### config.mk
export PLATFORM = asap7
export DESIGN_NAME = systolic_tile_sequencer
export DESIGN_NICKNAME = d
export VERILOG_FILES = /design/src/rtl/systolic_tile_sequencer.sv
export SDC_FILE = /design/constraint.sdc
export NUM_CORES = 1
export LEC_CHECK = 0
export BUFFER_PORTS_ARGS = -buffer_cell BUFx2_ASAP7_75t_R
export CORE_AREA = 1 1 28.7 28.9
export CORNER = BC
export DETAILED_ROUTE_END_ITERATION = 10
export DIE_AREA = 0 0 29.7 29.9
export PLACE_DENSITY = 0.46
export SYNTH_ARGS = -nofsm -noshare
export SYNTH_HDL_FRONTEND = slang
export SYNTH_SLANG_ARGS = --single-unit
### constraint.sdc
# times in ps, capacitances in fF
create_clock -name clk -period 435 [get_ports clk]
set_input_delay 65.25 -clock clk [delete_from_list [all_inputs] [get_ports clk]]
set_output_delay 65.25 -clock clk [all_outputs]
set_load 2 [all_outputs]
### src/rtl/systolic_tile_sequencer.sv
// Sequences matrix tiles through a systolic array: issues a start per tile,
// streams K paired activation/weight beats, then drains DIM result rows.
module systolic_tile_sequencer #(
    parameter int SYSTOLIC_ARRAY_DIM = 8,
    parameter int DATA_WIDTH_BITS    = 16,
    parameter int TILE_CNT_BITS      = 16
) (
    input  logic                                          clk,
    input  logic                                          rst_n,
    input  logic                                          cmd_valid,
    output logic                                          cmd_ready,
    input  logic [19:0]                                   cmd_inner_dim,
    input  logic [TILE_CNT_BITS-1:0]                      cmd_num_tiles,
    input  logic                                          act_in_valid,
    output logic                                          act_in_ready,
    input  logic [SYSTOLIC_ARRAY_DIM*DATA_WIDTH_BITS-1:0] act_in,
    input  logic                                          wgt_in_valid,
    output logic                                          wgt_in_ready,
    input  logic [SYSTOLIC_ARRAY_DIM*DATA_WIDTH_BITS-1:0] wgt_in,
    output logic                                          sa_act_valid,
    input  logic                                          sa_act_ready,
    output logic [SYSTOLIC_ARRAY_DIM*DATA_WIDTH_BITS-1:0] sa_act,
    output logic                                          sa_wgt_valid,
    input  logic                                          sa_wgt_ready,
    output logic [SYSTOLIC_ARRAY_DIM*DATA_WIDTH_BITS-1:0] sa_wgt,
    output logic                                          sa_start,
    input  logic                                          sa_start_ready,
    output logic [19:0]                                   sa_inner_dim,
    input  logic [SYSTOLIC_ARRAY_DIM*DATA_WIDTH_BITS-1:0] sa_out,
    input  logic                                          sa_out_valid,
    output logic                                          sa_out_ready,
    output logic [SYSTOLIC_ARRAY_DIM*DATA_WIDTH_BITS-1:0] out_data,
    output logic                                          out_valid,
    input  logic                                          out_ready,
    output logic                                          out_tile_last,
    output logic                                          out_job_last,
    output logic                                          busy,
    output logic                                          done,
    output logic                                          err_cmd,
    output logic [TILE_CNT_BITS-1:0]                      tiles_done
);

    localparam int ROW_BITS = $clog2(SYSTOLIC_ARRAY_DIM + 1);

    typedef enum logic [2:0] {
        IDLE,
        START,
        FEED,
        COLLECT,
        FINISH
    } state_t;

    state_t                   state, state_d;
    logic [19:0]              k_q, k_d;
    logic [TILE_CNT_BITS-1:0] tiles_q, tiles_d;
    logic [TILE_CNT_BITS-1:0] tiles_done_d;
    logic [19:0]              feed_ctr, feed_d;
    logic [ROW_BITS-1:0]      row_ctr, row_d;
    logic                     err_q, err_d;
    logic                     beat;
    logic                     row_hs;
    logic                     last_tile;

    // Operand streams pass straight through; only the handshakes are gated.
    assign sa_act       = act_in;
    assign sa_wgt       = wgt_in;
    assign sa_inner_dim = k_q;

    assign beat      = act_in_valid && wgt_in_valid && sa_act_ready && sa_wgt_ready;
    assign row_hs    = sa_out_valid && out_ready;
    assign last_tile = (tiles_done == tiles_q - TILE_CNT_BITS'(1));

    assign out_tile_last = (state == COLLECT) && (row_ctr == ROW_BITS'(1));
    assign out_job_last  = out_tile_last && last_tile;

    // State and counter registers.
    always_ff @(posedge clk or negedge rst_n) begin
        if (!rst_n) begin
            state      <= IDLE;
            k_q        <= '0;
            tiles_q    <= '0;
            tiles_done <= '0;
            feed_ctr   <= '0;
            row_ctr    <= '0;
            err_q      <= 1'b0;
        end else begin
            state      <= state_d;
            k_q        <= k_d;
            tiles_q    <= tiles_d;
            tiles_done <= tiles_done_d;
            feed_ctr   <= feed_d;
            row_ctr    <= row_d;
            err_q      <= err_d;
        end
    end

    // Next-state, counter updates and handshake outputs per state.
    always_comb begin
        state_d      = state;
        k_d          = k_q;
        tiles_d      = tiles_q;
        tiles_done_d = tiles_done;
        feed_d       = feed_ctr;
        row_d        = row_ctr;
        err_d        = 1'b0;
        cmd_ready    = 1'b0;
        sa_start     = 1'b0;
        act_in_ready = 1'b0;
        wgt_in_ready = 1'b0;
        sa_act_valid = 1'b0;
        sa_wgt_valid = 1'b0;
        sa_out_ready = 1'b0;
        out_valid    = 1'b0;
        out_data     = '0;
        busy         = 1'b1;
        done         = err_q;
        err_cmd      = err_q;

        unique case (state)
            IDLE: begin
                busy      = 1'b0;
                cmd_ready = 1'b1;
                if (cmd_valid) begin
                    if ((cmd_inner_dim != '0) && (cmd_num_tiles != '0)) begin
                        k_d          = cmd_inner_dim;
                        tiles_d      = cmd_num_tiles;
                        tiles_done_d = '0;
                        state_d      = START;
                    end else begin
                        err_d = 1'b1;
                    end
                end
            end
            START: begin
                sa_start = sa_start_ready;
                if (sa_start_ready) begin
                    feed_d  = k_q;
                    state_d = FEED;
                end
            end
            FEED: begin
                sa_act_valid = act_in_valid && wgt_in_valid;
                sa_wgt_valid = act_in_valid && wgt_in_valid;
                act_in_ready = beat;
                wgt_in_ready = beat;
                if (beat) begin
                    feed_d = feed_ctr - 20'd1;
                    if (feed_ctr == 20'd1) begin
                        row_d   = ROW_BITS'(SYSTOLIC_ARRAY_DIM);
                        state_d = COLLECT;
                    end
                end
            end
            COLLECT: begin
                out_data     = sa_out;
                out_valid    = sa_out_valid;
                sa_out_ready = out_ready;
                if (row_hs) begin
                    row_d = row_ctr - ROW_BITS'(1);
                    if (row_ctr == ROW_BITS'(1)) begin
                        tiles_done_d = tiles_done + TILE_CNT_BITS'(1);
                        state_d      = last_tile ? FINISH : START;
                    end
                end
            end
            FINISH: begin
                done    = 1'b1;
                state_d = IDLE;
            end
            default: state_d = IDLE;
        endcase
    end

endmodule

==> impl_results.md <==
* DRT antenna net count at 0
* Number of cells produced by synthesis at 906
* Clock period minus worst slack at 387.9 ps
* Power per cell area at 4563 nW/um^2
* Hold path startpoint: cmd_num_tiles[2]
* Maximum operating frequency at 2578 MHz
* Arr. time, crit path at 323 ps
* Insertion delay to the later sink of the worst-skew pair at 44 ps
* Max-slew violation total from the final report at 0
* Number of buffers on the longest clock path at 2
* Reg clk slew, reported paths at 15 ps
* Final Hold Slack at 34.63 ps
* Routed WL at 4130 um
* Wire length of the first global-routing pass at 5550 um
* Final clock period utilization by the worst path at 0.8916
* Area Overhead vs Synth at 18.05%
* Number of setup violations in the final report at 0
* I/O Buffers at 350
* Switch share at 0.2930
* Actual slew at the worst max-slew pin at 149.5 ps
* Number of placed I/O pins at 863
* Number of nets at the end of the flow at 1489
* Setup crit end kind: primary output
* Maximum vdd ir drop at 2.197 mV
* Total congestion overflow after global routing at 0
* Die area at 888.0 um^2
* Max_cap viols at 0
* TritonCTS buffer count at 9
* Commonest register cell after synthesis: DFFASRHQNx1
* WP data required at 370 ps
* Average footprint of a synthesized cell at 0.1115 um^2
* Number of unique standard cell types used by synthesis at 32
* CTS Hold Buffers Added at 0
* Aggregate negative setup slack at 0 ps
* Post-synth top area cell: DFFASRHQNx1
* Standard cell core area at 768.9 um^2
* Clock share of power at 0.449
* Detailed Routing Iterations Pass 1 at 4
* Setup Fix Bufs, Post-CTS at 0
* Sequential area share after synthesis at 0.3001
* DRC violations left at 0
* Launching element type of the critical path: flip-flop
* Kind of critical path: flip-flop to primary output
* Launch point of the worst path: tiles_q[3]
* Inserted Diodes at 0
* Row Count at 103
* Share of layout cells above drive strength 1 at 0.5733
* Proportion of power drawn by flip-flops and latches at 0.397
* Global-route total usage across every layer at 0.05330
* Cell area after synthesis at 101.0 um^2
* Sink Count at 80
* Register-to-register path setup slack at 121 ps
* Initial standard-cell utilization of the core at 0.1314
* Total half-perimeter wirelength after legalization and detailed placement at 3509 um
* Clock tree from TritonCTS: done
* Core utilization of the finished layout at 0.1551
* Number of hold violations in the final report at 0
* Drt wl/cell at 3.124 um
* Static power due to leakage at 0.07426 uW
* Buffer type at the clock tree root: BUFx8
* M2 track demand over resource in global routing at 0.08651
* Global-route M3 utilization at 0.09257
* Number of H-tree levels at 3
* Vert. Die Dim at 29.90 um
* Setup skew after layout at 4.299 ps
* Cell internal power dissipation at 384.7 uW
* Number of DRC markers in iteration 0 at 221
* Dpl ws at 92.26 ps
* Number of global-route vias before repair at 8039
* Yosys warning count at 1
* Busiest grt layer: M3
* Vias per cell at 6.365
* Routing usage on M4 at 0.03705
* Portion of synthesized cell area occupied by the leading cell type at 0.3001
* Die width at 29.70 um
* Largest fanout on the critical path at 10
* Register bit count reported by yosys at 80
* Share of synthesized registers carrying an async set or reset at 1.000
* Worst hold-check path type: input pin to flip-flop
* Min setup slack post-route at 47.14 ps
* Largest cells by area after synthesis: DFFASRHQNx1 (30%), BUFx2 (21%), AND2x2 (15%)
* Switching power at 159.5 uW
* Slew Limit Headroom at 0.5327
* Comb power frac at 0.154
* Final weighted congestion in routability-driven placement at 0.5851
* Worst reg2reg path startpoint: state[0]
* Unrepaired setup endpoints after global routing: false
* Number of cells upsized or downsized after cts at 0
* Total vias in the final route at 8414
* Result of the run: completed
* Maximum number of pins on one net before global-route repair at 54
==> synth_stat cells, types with 13 or more instances <==
master       count
AND2x2         175
AND3x1          23
AND4x1          18
AO21x1          68
AOI21x1         14
BUFx2          296
DFFASRHQNx1     80
INVx1           56
NAND2x1         17
NOR2x1          27
OA21x2          21
OR3x1           17
OR4x1           13
XNOR2x2         19
==> layout make-up <==
cell class              count  area [um^2]
repair buffers            360        26.51
clock inverters             3       0.2770
clock buffers              13        2.187
flip-flops and latches     80        30.33
tie cells                  80        3.499
multi-input cells         472        46.51
well taps                 258        7.523
fillers                  3200        649.6
inverters                  56        2.449
==> cell usage in the layout (no fill, tap or decap), drive strengths merged, types with 3 or more instances in the layout <==
cell	Yosys	layout
AO21	68	68
OA21	21	21
BUF	297	373
TIEHI	1	80
AND2	176	176
XOR2	5	5
OR4	13	13
NOR2	27	27
XNOR2	20	20
OR5	8	8
INV	56	59
AND3	23	23
AOI21	14	14
OR3	17	17
NAND2	17	17
AND4	18	18
DFFASRHQN	80	80
OAI21	8	8
AND5	8	8
OA211	6	6
AO32	3	3
OR2	3	3
OAI22	11	11
==> path summary, 6_finish.rpt <==
check	endpoint	cells after the start
min in group asynchronous	tiles_done[1]	1
max in group asynchronous	sa_inner_dim[18]	2
hold / removal	tiles_q[2]	2
setup / recovery	out_job_last	8
hold reg to reg	feed_ctr[16]	1
setup reg to reg	tiles_done[4]	7
==> sequential cells by signal, summed over array words and instances (netlist names) <==
name and count:
tiles_done 16, row_ctr 4, err_cmd 1, feed_ctr 20, sa_inner_dim 20, tiles_q 16
state 3
==> power by group through the flow <==
stage	registers, uW	clock network, uW	logic, uW
3_5_place_dp	221	0	84.7
5_1_grt	217	257	89.1
2_1_floorplan	219	0	109
6_report	216	244	83.6
3_3_place_gp	221	0	84.5
4_1_cts	216	249	85.0
==> cell families (layout without fill, tap and decap cells) <==
family                 Yosys count  after routing  synth area share
AO/OA/AOI/OAI                  135            135            0.1391
XOR/XNOR                        25             25           0.03983
buffers and inverters          353            432            0.2392
flip-flops                      80             80            0.3001
other                            1             80         0.0004329
AND/OR/NAND/NOR                312            312            0.2812
==> worst max-delay path, stage by stage (launching register included) <==
cell	delay [ps]
DFFASRHQNx1	56
AND5x1	53
AND3x1	26
XNOR2x2	25
OR5x1	31
OR5x1	36
NOR2x1	15
AND2x2	17
BUFx2	15
==> per-layer routing <==
metal  share of wire  routed length, um  vias up
M1                 -                  -     2908
M7             0.014                 56        -
M3              0.39               1627      676
M2              0.29               1185     4053
M6             0.032                132       24
M5              0.13                529      196
M4              0.15                599      557
==> stage by stage <==
step	instance area, um^2	total power [uW]	instances
after detailed placement	116.8	306.0	1306
after global placement	116.8	305.7	1306
final	119.3	544.3	1322
after global routing	119.3	563.0	1322
after CTS	119.3	550.3	1322
after floorplan	104.5	328.2	985
(Power assumes the default switching activity.)
